### config.mk
export PLATFORM = asap7
export DESIGN_NAME = alu_seq_core
export DESIGN_NICKNAME = d
export VERILOG_FILES = /design/src/rtl/alu_pkg.sv /design/src/rtl/alu_serial_shifter.sv /design/src/rtl/alu_seq_core.sv
export SDC_FILE = /design/constraint.sdc
export NUM_CORES = 1
export LEC_CHECK = 0
export BUFFER_PORTS_ARGS = -buffer_cell BUFx2_ASAP7_75t_R
export CAP_MARGIN = 20
export CELL_PAD_IN_SITES_DETAIL_PLACEMENT = 1
export CELL_PAD_IN_SITES_GLOBAL_PLACEMENT = 2
export CORE_MARGIN = 1.2
export CORE_UTILIZATION = 36
export CORNER = BC
export DETAILED_ROUTE_END_ITERATION = 6
export HOLD_SLACK_MARGIN = 8.0
export PLACE_DENSITY_LB_ADDON = 0.1
export REMOVE_ABC_BUFFERS = 1
export SKIP_LAST_GASP = 1
export SLEW_MARGIN = 15
export SYNTH_ARGS = -nofsm -noshare
export SYNTH_HDL_FRONTEND = slang
export SYNTH_SLANG_ARGS = --single-unit
### constraint.sdc
# times in ps, capacitances in fF
create_clock -name clk -period 285 [get_ports clk]
set_clock_uncertainty 10 [all_clocks]
set_input_delay 42.75 -clock clk [delete_from_list [all_inputs] [get_ports clk]]
set_output_delay 42.75 -clock clk [all_outputs]
set_load 2 [all_outputs]
### src/rtl/alu_pkg.sv
// Shared opcode encodings, FSM state type and flag bit positions for the
// sequential ALU core.
package alu_pkg;

  localparam logic [2:0] OP_ADD  = 3'd0;
  localparam logic [2:0] OP_COMP = 3'd1;
  localparam logic [2:0] OP_SHR  = 3'd2;
  localparam logic [2:0] OP_SHL  = 3'd3;
  localparam logic [2:0] OP_CMPC = 3'd4;
  localparam logic [2:0] OP_CMPN = 3'd5;
  localparam logic [2:0] OP_ONE  = 3'd6;
  localparam logic [2:0] OP_LOAD = 3'd7;

  typedef enum logic {
    IDLE  = 1'b0,
    SHIFT = 1'b1
  } state_e;

  localparam int FLAG_Z = 0;
  localparam int FLAG_C = 1;
  localparam int FLAG_N = 2;

endpackage

### src/rtl/alu_serial_shifter.sv
// One-bit-per-cycle logical shifter. q/last_out present the value and the
// outgoing bit of the step taken on the coming edge; done marks the final step.
module alu_serial_shifter #(
  parameter int WIDTH = 4,
  parameter int AMT_W = $clog2(WIDTH) + 1
) (
  input  logic             clk,
  input  logic             rst,
  input  logic             start,
  input  logic             dir,
  input  logic [WIDTH-1:0] data,
  input  logic [AMT_W-1:0] amt,
  output logic             busy,
  output logic             done,
  output logic [WIDTH-1:0] q,
  output logic             last_out
);

  logic [AMT_W-1:0] cnt_q;
  logic [WIDTH-1:0] work_q;
  logic             dir_q;

  // dir = 1 shifts left, dir = 0 shifts right
  assign busy     = (cnt_q != '0);
  assign done     = (cnt_q == AMT_W'(1));
  assign q        = dir_q ? {work_q[WIDTH-2:0], 1'b0} : {1'b0, work_q[WIDTH-1:1]};
  assign last_out = dir_q ? work_q[WIDTH-1] : work_q[0];

  always_ff @(posedge clk) begin
    if (rst) begin
      cnt_q <= '0;
    end else if (start) begin
      cnt_q <= amt;
    end else if (busy) begin
      cnt_q <= cnt_q - AMT_W'(1);
    end
  end

  always_ff @(posedge clk) begin
    if (start) begin
      work_q <= data;
      dir_q  <= dir;
    end else if (busy) begin
      work_q <= q;
    end
  end

endmodule

### src/rtl/alu_seq_core.sv
// Registered ALU with valid/ready request side and a one-cycle out_valid pulse.
// Variable shifts in range 1..WIDTH-1 run serially; everything else completes next cycle.
module alu_seq_core
  import alu_pkg::*;
#(
  parameter int WIDTH = 4,
  parameter int AMT_W = $clog2(WIDTH) + 1
) (
  input  logic             clk,
  input  logic             rst,
  input  logic             in_valid,
  output logic             in_ready,
  input  logic [2:0]       opcode,
  input  logic [WIDTH-1:0] a,
  input  logic [WIDTH-1:0] b,
  output logic             out_valid,
  output logic [WIDTH-1:0] result,
  output logic [2:0]       flags
);

  state_e           state_q, state_d;
  logic [WIDTH-1:0] result_q, result_d;
  logic [2:0]       flags_q, flags_d;
  logic             vld_q, vld_d;

  logic [AMT_W-1:0]        amt;
  logic                    amt_big, is_shift, serial, sh_start;
  logic [WIDTH:0]          sum;
  logic signed [WIDTH-1:0] a_s, b_s;
  logic [WIDTH-1:0]        alu_res, sh_q;
  logic                    alu_c, sh_busy, sh_done, sh_last;

  function automatic logic [2:0] make_flags(input logic [WIDTH-1:0] r, input logic c);
    logic [2:0] f;
    f         = '0;
    f[FLAG_Z] = (r == '0);
    f[FLAG_C] = c;
    f[FLAG_N] = r[WIDTH-1];
    return f;
  endfunction

  assign amt      = b[AMT_W-1:0];
  assign amt_big  = (amt >= AMT_W'(WIDTH));
  assign is_shift = (opcode == OP_SHR) || (opcode == OP_SHL);
  assign serial   = is_shift && (amt != '0) && !amt_big;
  assign sum      = {1'b0, a} + {1'b0, b};
  assign a_s      = a;
  assign b_s      = b;

  // Single-cycle datapath; shift paths here only cover amt == 0 and amt >= WIDTH
  always_comb begin
    alu_res = '0;
    alu_c   = 1'b0;
    case (opcode)
      OP_ADD:  {alu_c, alu_res} = sum;
      OP_COMP: begin
        alu_res = -a;
        alu_c   = (a == '0);
      end
      OP_SHR:  begin
        if (amt == '0) alu_res = a;
        else           alu_c   = a[0];
      end
      OP_SHL:  begin
        if (amt == '0) alu_res = a;
        else           alu_c   = a[WIDTH-1];
      end
      OP_CMPC: begin
        alu_c   = (a < b);
        alu_res = WIDTH'(alu_c);
      end
      OP_CMPN: alu_res = WIDTH'(a_s < b_s);
      OP_ONE:  alu_res = WIDTH'(1);
      default: alu_res = b;
    endcase
  end

  alu_serial_shifter #(
    .WIDTH (WIDTH),
    .AMT_W (AMT_W)
  ) u_shifter (
    .clk      (clk),
    .rst      (rst),
    .start    (sh_start),
    .dir      (opcode == OP_SHL),
    .data     (a),
    .amt      (amt),
    .busy     (sh_busy),
    .done     (sh_done),
    .q        (sh_q),
    .last_out (sh_last)
  );

  assign in_ready = (state_q == IDLE);

  always_comb begin
    state_d  = state_q;
    result_d = result_q;
    flags_d  = flags_q;
    vld_d    = 1'b0;
    sh_start = 1'b0;
    case (state_q)
      IDLE: begin
        if (in_valid) begin
          if (serial) begin
            sh_start = 1'b1;
            state_d  = SHIFT;
          end else begin
            result_d = alu_res;
            flags_d  = make_flags(alu_res, alu_c);
            vld_d    = 1'b1;
          end
        end
      end
      default: begin
        if (sh_done) begin
          result_d = sh_q;
          flags_d  = make_flags(sh_q, sh_last);
          vld_d    = 1'b1;
          state_d  = IDLE;
        end else if (!sh_busy) begin
          state_d = IDLE;
        end
      end
    endcase
  end

  always_ff @(posedge clk) begin
    if (rst) begin
      state_q  <= IDLE;
      result_q <= '0;
      flags_q  <= 3'b001;
      vld_q    <= 1'b0;
    end else begin
      state_q  <= state_d;
      result_q <= result_d;
      flags_q  <= flags_d;
      vld_q    <= vld_d;
    end
  end

  assign out_valid = vld_q;
  assign result    = result_q;
  assign flags     = flags_q;

endmodule

==> out/qor.txt, run 1 <==
Outcome = completed
Cells along the critical path = BUFx2 > AND2x2 > MAJx2 > MAJx2 > INVx1 > FAx1 > AOI22x1 > OA211x2 > OA211x2 > AOI211x1
Max Root-Sink Buffers = 2
Final setup vio count = 0
NumNets Final = 212
Dpl hpwl = 394.9 um
First-pass GRT wire length = 769 um
IO buf count = 22
CTS Root Cell = BUFx2
Fillers = 366
Hold Crit Endpoint = state_q
Final Cycle Share = 0.8303
NetSw = 0.09495 mW
CP startpoint kind = input port
Maximum resistive drop on vdd = 2.185 mV
CTS tree = built
Worst min path class = input port to flip-flop
# H-tree levels = 1
Hold depth = 2
FF-to-FF Start = u_shifter.dir_q
First DRT Iteration DRCs = 16
Die area = 98.27 um^2
CP arrival = 247 ps
CP peak stage delay = 35 ps
Antenna viol nets, final = 0
Pwr per Cell Area = 12050 nW/um^2
Netlist cell types = 39
Cts hold-fix bufs = 0
Die width = 9.913 um
Worst Setup End Kind = flip-flop
Clk pwr share = 0.147
Place WS = 17.83 ps
Rows = 27
Sequential power share = 0.433
Post-CTS Setup Inserts = 0
Crit path time final = 236.6 ps
Area delta synth->final = 11.98%
Multi-input logic area = 13.37 um^2
Tightest Pin Transition = 71.90 ps
Total grt overflow = 0
Die height = 9.913 um
Largest net degree at the start of global routing = 12
Worst-case reg-to-reg path depth = 6
Count of state elements after synthesis = 16
Kind of critical path = input port to flip-flop
RSZ-0062 raised after global routing = false
Reg2reg end = flags[0]
Max-cap check violation count = 0
Vias = 1688
FMAX = 4226 MHz
Worst-Skew Late Latency = 32 ps
Final setup TNS = 0 ps
# placed instances = 245
Initial DRT Pass Iterations = 3
YS warnings = 1
Sequential share of the synthesized area = 0.2296
# diodes = 0
CTS resizes = 0
P_leak = 14.21 nW
Wirelength per Cell = 1.940 um
Internal power = 0.1792 mW
Clock Sinks = 16
Synthesized cell area = 20.33 um^2
Core area = 54.33 um^2
Vias per cell = 6.806
Post-Synthesis Cells = 178
Vias in the first global route = 1598
Max_slew headroom = 0.7753
WP data required = 295 ps
Hold Vio Cnt, Final = 0
Highest-delay cell along the critical path = FAx1
I/O Pins = 23
Hold path startpoint = rst
Area occupied by registers = 4.666 um^2
DR DRC count = 0
Starting Density = 0.3741
Clk pin slew, worst setup/hold paths = 20 ps
Num CTS Buffers = 3
RePlAce Congestion = 0.5562
Max-slew violation count = 0
Share of layout cells above drive strength 1 = 0.3814
Overall routing resource usage = 0.06056
FF-to-FF setup slack = 90 ps
PnR worst setup slack = 48.36 ps
Most frequent cells in the layout = 25 x INVx1, 25 x BUFx2, 18 x AO21x1
Post-Route WL = 481 um
Syn Area/Cell = 0.1142 um^2
Layout Cells excl Fill = 248
CP Max Fanout = 7
Sw frac = 0.3463
Logic pwr share = 0.420
power groups by stage:
stage	Combinational, mW	Sequential, mW	Clock (mW)
after detailed placement	0.115	0.122	0
after global routing	0.120	0.120	0.0449
after CTS	0.116	0.119	0.0419
after floorplan	0.0896	0.120	0
after global placement	0.115	0.122	0
final	0.115	0.119	0.0402
worst max-delay path: cells and delay by family:
family,cells,cell delay (ps)
compound gates,4,80
fa+ha+maj,3,76
buf+inv,2,26
simple gates,1,21
synthesized netlist by cell type (all sizes together):
cell type  instances  area [um^2]
NAND2              8       0.6998
AOI21              1       0.1166
AOI22              4       0.5832
AND4               6       0.6269
OAI21              2       0.2333
OR3               11        1.050
AO31               1       0.2333
AND3               6       0.5249
AO221              3       0.4374
AO32               3       0.3645
XNOR2              1       0.1604
NOR2              11        1.021
AO22               2       0.2624
FA                 2       0.4082
BUF               11        1.137
OA21              11        1.123
OR2                3       0.2624
OAI22              1       0.1458
AOI211             2       0.3499
MAJ                2       0.2624
NOR3               2       0.3208
OA211              7       0.8165
DFFHQN            16        4.666
AND2              12        1.108
INV               26        1.152
OR4                5       0.5249
AO21              18        1.575
XOR2               1       0.1604
worst max-delay path by stage:
stage               start         to  slack, ps
finish               a[0]  result[3]         48
global route         a[0]  result[3]         43
CTS                  a[0]  result[3]         51
detailed placement   a[0]   flags[0]         18
global placement     a[0]   flags[0]         19
floorplan            b[0]  result[3]         45
per-layer routing:
| metal | GRT usage | routed length [um] |
|---|---|---|
| M2 | 0.1352 | 190 |
| M3 | 0.1232 | 235 |
| M4 | 0.01480 | 32 |
| M5 | 0.01965 | 22 |
| M6 | 0 | 0 |
| M7 | 0 | 0 |
layout make-up:
cell class,instances,share of cell area
Inverter,26,0.05061
Clock buffer,3,0.009609
Tap cell,54,0.06919
Multi-Input combinational cell,125,0.5874
Timing Repair Buffer,24,0.07815
Sequential cell,16,0.2050
metrics by stage:
stage | hold slack (ps) | util | area [um^2] | power (mW)
global placement | 30.51 | 0.4149 | 22.54 | 0.2370
global route | 16.81 | 0.4189 | 22.76 | 0.2850
detailed placement | 30.18 | 0.4149 | 22.54 | 0.2375
floorplan | 28.01 | - | 19.19 | 0.2101
finish | 16.80 | 0.4189 | 22.76 | 0.2741
CTS | 16.60 | 0.4189 | 22.76 | 0.2765
state kept, by name, summed over array words and instances (netlist names):
register          cells
state_q               1
u_shifter.work_q      4
result                4
u_shifter.dir_q       1
out_valid             1
u_shifter.cnt_q       3
flags                 2
cells by family after synthesis:
group	count (synthesis)	synth area share
AND/OR/NAND/NOR	64	0.3020
buffers and inverters	37	0.1126
flip-flops	16	0.2296
AO/OA/AOI/OAI	55	0.3070
adder cells (fa/ha/maj)	4	0.03300
XOR/XNOR	2	0.01578
(Power assumes the default switching activity.)
==> run 2, diff against run 1 <==
clock period = 230 ps   (was 285 ps; I/O delays follow)
==> run 2 against run 1 <==
Sequential power up 24%. Final cell count up 7.3%. First-iteration DRC count up 140%. Worst setup slack worse by 35 ps. Power up 34%. Die area unchanged. Core utilization up 2.9 points. Sequential share of layout area down 1.3 points. Flip-flop and latch count unchanged. Clock power up 65%. Register-to-register slack worse by 56 ps. Critical path depth unchanged.
==> out/qor.txt, run 2 (synthesized netlist as in run 1, its figures left out) <==
CTS resizes = 0 (unchanged)
CTS Root Cell = BUFx2
Max-slew violation count = 0 (unchanged)
Fillers = 409 (+12%)
Initial DRT Pass Iterations = 3 (unchanged)
CP arrival = 229 ps (-17 ps)
# H-tree levels = 1 (unchanged)
CTS tree = built
Die area = 98.27 um^2 (unchanged)
CP startpoint kind = input port
Vias = 1801 (+6.7%)
RePlAce Congestion = 0.5561 (about the same)
Total grt overflow = 0 (unchanged)
FMAX = 4607 MHz
DR DRC count = 0 (unchanged)
Post-CTS Setup Inserts = 0 (unchanged)
Clk pin slew, worst setup/hold paths = 24 ps (+4 ps)
Overall routing resource usage = 0.06564 (+0.005082)
Buf+Inv Stages, Crit Path = 2 (unchanged)
Antenna viol nets, final = 0 (unchanged)
# diodes = 0 (unchanged)
Clk pwr share = 0.181 (+0.034)
RSZ-0062 raised after global routing = false
Final setup vio count = 0 (unchanged)
Post-Route WL = 528 um (+9.8%)
Cells along the critical path = BUFx2 > AND2x2 > MAJx2 > MAJx2 > INVx1 > FAx1 > AOI22x1 > OA211x2 > OA211x2 > AOI211x1
Num CTS Buffers = 3 (unchanged)
Sw frac = 0.3469 (+0.0005339)
Internal power = 0.2391 mW (+33%)
Layout Cells excl Fill = 266 (+7.3%)
I/O Pins = 23 (unchanged)
CP Max Fanout = 2 (-5)
Vias in the first global route = 1683 (+5.3%)
NumNets Final = 229 (+8.0%)
Core area = 54.33 um^2 (unchanged)
Dpl hpwl = 413.5 um (+4.7%)
Most common cell after layout, fill and taps aside = BUFx2
Vias per cell = 6.771 (-0.53%)
Largest net degree at the start of global routing = 12 (unchanged)
Maximum resistive drop on vdd = 3.091 mV (+41%)
Max_slew headroom = 0.7818 (+0.006473)
Sequential power share = 0.404 (-0.029)
Worst-Skew Late Latency = 34 ps (+2 ps)
WHS = 18.01 ps (+1.210 ps)
M4 Usage GRT = 0.01480 (unchanged)
Die height = 9.913 um (unchanged)
Rows = 27 (unchanged)
NetSw = 0.1270 mW (+34%)
Highest-delay cell along the critical path = FAx1
Max-cap check violation count = 0 (unchanged)
Outcome = completed
Starting Density = 0.3741 (unchanged)
Logic pwr share = 0.415 (-0.005)
Worst min path class = input port to flip-flop
Worst Setup End Kind = flip-flop
WP data required = 242 ps (-53 ps)
Pwr per Cell Area = 15040 nW/um^2 (+25%)
Tightest Pin Transition = 69.83 ps (-2.071 ps)
Grt M2 use = 0.1604 (+0.02520)
Hold Vio Cnt, Final = 0 (unchanged)
Max Root-Sink Buffers = 2 (unchanged)
Final Cycle Share = 0.9437
IO buf count = 22 (unchanged)
Area delta synth->final = 19.80%
Crit path time final = 217.1 ps
Cts hold-fix bufs = 1 (+1)
P_leak = 15.54 nW (+9.3%)
CP top delay family = compound AO/OA/AOI/OAI gates
Most Used Layer, Global Route = M2
Die width = 9.913 um (unchanged)
Final setup TNS = 0 ps (unchanged)
CP peak stage delay = 37 ps (+2 ps)
Most frequent cells in the layout = 26 x BUFx2, 25 x INVx1, 18 x AO21x1, 18 x BUFx3, 16 x DFFHQNx1
First DRT Iteration DRCs = 39 (+23)
Global routing M3 resource utilization = 0.1232 (unchanged)
First-pass GRT wire length = 837 um (+8.8%)
# placed instances = 261 (+6.5%)
Share of layout cells above drive strength 1 = 0.4340 (+0.05252)
Wirelength per Cell = 1.985 um (+2.3%)
Total power = 0.3661 mW (+34%)
Kind of critical path = input port to flip-flop
Clock Sinks = 16 (unchanged)
==> run 2: cell count changes in the layout (fill, tap and decap cells not counted) <==
| cell | previous run | this run |
|---|---|---|
| BUFx2 | 25 | 26 |
| BUFx4f | 0 | 1 |
| BUFx3 | 2 | 18 |
==> run 2: path summary, 6_finish.rpt <==
path / slack [ps] / from / cells after the start / end
max: 13 / b[0] / 10 / result[3]
min: 18 / rst / 3 / result[2]
max reg2reg: 34 / u_shifter.dir_q / 6 / flags[0]
min reg2reg: 32 / result[2] / 1 / result[2]
==> run 2: final cells by class <==
| class | instances | area [um^2] | area share |
|---|---|---|---|
| Multi-Input combinational cell | 125 | 13.37 | 0.5491 |
| Tap cell | 54 | 1.575 | 0.06467 |
| Inverter | 26 | 1.152 | 0.04731 |
| Sequential cell | 16 | 4.666 | 0.1916 |
| Timing Repair Buffer | 41 | 3.251 | 0.1335 |
| Clock buffer | 4 | 0.3353 | 0.01377 |
==> run 2: worst register-to-register path: stages, from the launching register on <==
cell and delay [ps]:
DFFHQNx1 51, INVx1 29, AO21x1 25, AND4x1 24, OR3x1 16, AO31x2 18
OA211x2 19
==> run 2: per-stage QoR <==
stage               worst slack (ps)  utilization  instance area [um^2]
CTS                            14.79       0.4482                 24.35
global placement              -17.79       0.4407                 23.94
finish                         12.94       0.4482                 24.35
floorplan                     -1.888            -                 19.19
detailed placement            -19.16       0.4407                 23.94
global route                   10.82       0.4482                 24.35
==> run 2: power groups by stage <==
stage	clock network, mW	registers [mW]	logic (mW)
6_report	0.0662	0.148	0.152
5_1_grt	0.0690	0.150	0.158
4_1_cts	0.0663	0.148	0.152
3_5_place_dp	0	0.152	0.151
3_3_place_gp	0	0.151	0.150
2_1_floorplan	0	0.149	0.111
==> run 2: layer usage <==
layer / up-vias / routed length (um) / part of all wire
M1: 687 / - / -
M2: 1002 / 220 / 0.42
M3: 89 / 250 / 0.47
M4: 23 / 33 / 0.063
M5: 0 / 23 / 0.044
M6: 0 / 0 / 0
M7: - / 0 / 0
==> run 3, diff against run 2 <==
CORE_MARGIN = 1.5   (was 1.2)
RECOVER_POWER = 50   (was not set)
==> run 3 against run 2 <==
Core utilization increased by 0.081 points. Register-to-register slack hardly changed. Wire length down 3.2%. Maximum frequency is 0.74% higher. Clock power decreased by 2%. Cell area grew 0.18%. Final cell count rose by 0.38%. First-iteration DRC count rose by 49%. Power shrank 0.85%. Count of clock-buffer cells in the layout unchanged. Sequential share of layout area about the same.
==> out/qor.txt, run 3 (synthesized netlist as in run 1, its figures left out) <==
IO buf count = 22 (unchanged)
Place WS = -20.97 ps (-1.815 ps)
Worst-case reg-to-reg path depth = 6 (unchanged)
Worst Setup End Kind = flip-flop
Core Util, Final = 0.4490 (+0.0008050)
P_leak = 15.52 nW (-0.14%)
Die height = 10.51 um (+6.1%)
FMAX = 4641 MHz (+0.74%)
Vias = 1735 (-3.7%)
Worst-Skew Late Latency = 33 ps (about the same)
Highest-delay cell along the critical path = FAx1
Largest net degree at the start of global routing = 12 (unchanged)
Placed instance area = 24.03 um^2 (+0.37%)
Most frequent cells in the layout = 28 x BUFx2, 25 x INVx1, 18 x AO21x1
RSZ-0062 raised after global routing = false
Crit path time final = 215.5 ps (-1.597 ps)
Wirelength per Cell = 1.914 um (-3.6%)
Outcome = completed
# placed instances = 262 (+0.38%)
Max-slew violation count = 0 (unchanged)
Initial DRT Pass Iterations = 3 (unchanged)
Overall routing resource usage = 0.05718 (-0.008453)
Post-Route WL = 511 um (-3.2%)
Core area = 54.33 um^2 (unchanged)
Final setup TNS = 0 ps (unchanged)
Hold Vio Cnt, Final = 0 (unchanged)
Antenna viol nets, final = 0 (unchanged)
FF-to-FF setup slack = 33 ps (about the same)
Worst min path class = input port to flip-flop
CP peak stage delay = 36 ps (about the same)
Hold Crit Endpoint = result[3]
CP Max Fanout = 2 (unchanged)
Reg2reg end = result[0]
First-pass GRT wire length = 825 um (-1.4%)
Most common cell after layout, fill and taps aside = BUFx2
First DRT Iteration DRCs = 58 (+49%)
Vias in the first global route = 1678 (-0.30%)
Clock Sinks = 16 (unchanged)
Share of layout cells above drive strength 1 = 0.4319 (-0.002037)
DR DRC count = 0 (unchanged)
Hold path startpoint = rst
Total grt overflow = 0 (unchanged)
Kind of critical path = input port to flip-flop
Maximum resistive drop on vdd = 2.779 mV (-10%)
I/O Pins = 23 (unchanged)
Die width = 10.51 um (+6.1%)
CTS Root Cell = BUFx2
Layout Cells excl Fill = 267 (+0.38%)
# H-tree levels = 1 (unchanged)
Cells along the critical path = BUFx2 > AND2x2 > MAJx2 > MAJx2 > INVx1 > FAx1 > AOI22x1 > OA211x2 > OA211x2 > AOI211x1
WHS = 18.65 ps (+0.6426 ps)
Pwr per Cell Area = 14880 nW/um^2 (-1.0%)
Dpl hpwl = 413.3 um (about the same)
Max Root-Sink Buffers = 2 (unchanged)
Area delta synth->final = 20.01%
Max_slew headroom = 0.7758 (-0.005994)
Clk pin slew, worst setup/hold paths = 23 ps (about the same)
Final Cycle Share = 0.9368 (-0.006943)
CP arrival = 228 ps (-2 ps)
CP startpoint kind = input port
Final setup vio count = 0 (unchanged)
Max-cap check violation count = 0 (unchanged)
Num CTS Buffers = 3 (unchanged)
# diodes = 0 (unchanged)
NumNets Final = 230 (+0.44%)
Die area = 110.5 um^2 (+12%)
RePlAce Congestion = 0.5238 (-5.8%)
Hold depth = 3 (unchanged)
PnR worst setup slack = 14.54 ps (+1.597 ps)
Rows = 27 (unchanged)
Total power = 0.3630 mW (-0.85%)
Post-route cell area = 24.39 um^2 (+0.18%)
WP data required = 242 ps (about the same)
Vias per cell = 6.498 (-4.0%)
FF-to-FF Start = state_q
Tightest Pin Transition = 71.74 ps (+1.918 ps)
Starting Density = 0.3741 (unchanged)
CTS tree = built
run 3: changes by cell type in the layout (fill, tap and decap cells not counted), sizes merged:
cell,delta
BUF,+1
run 3: layout make-up:
cell class,instances,area [um^2]
Fill cell,399,29.93
Multi-Input combinational cell,125,13.36
Sequential cell,16,4.666
Timing Repair Buffer,42,3.310
Tap cell,54,1.575
Inverter,26,1.152
Clock buffer,4,0.3353
run 3: power breakdown:
part	switching [mW]	internal, mW	leakage (nW)	total (mW)
logic	0.0701	0.0809	12.8	0.151
registers	0.0173	0.130	2.51	0.147
clock network	0.0364	0.0281	0.217	0.0646
total	0.124	0.239	15.5	0.363
run 3: timing repair:
action                    CTS  global route
resized for setup           0             0
hold endpoints to repair    3             0
hold buffers                1             0
setup buffers               0             0
run 3: worst max-delay path by stage:
stage | depth (start not counted) | to | startpoint | slack, ps
5_1_grt | 10 | result[3] | b[0] | 12
6_report | 10 | result[3] | b[0] | 15
4_1_cts | 10 | result[3] | b[0] | 15
3_5_place_dp | 10 | flags[0] | b[0] | -21
3_3_place_gp | 10 | flags[0] | b[0] | -18
2_1_floorplan | 9 | result[3] | b[0] | -2
run 3: critical path, delay by kind of cell:
family                   cells  cell delay [ps]
AO/OA/AOI/OAI                4               80
adder cells (fa/ha/maj)      3               76
buffers and inverters        2               20
AND/OR/NAND/NOR              1               17
run 3: per-layer routing:
metal / vias up / routed length [um] / GRT usage
M1: 689 / - / -
M2: 934 / 216 / 0.1365
M3: 89 / 236 / 0.1088
M4: 23 / 35 / 0.01679
M5: 0 / 21 / 0.01435
M6: 0 / 0 / 0
M7: - / 0 / 0
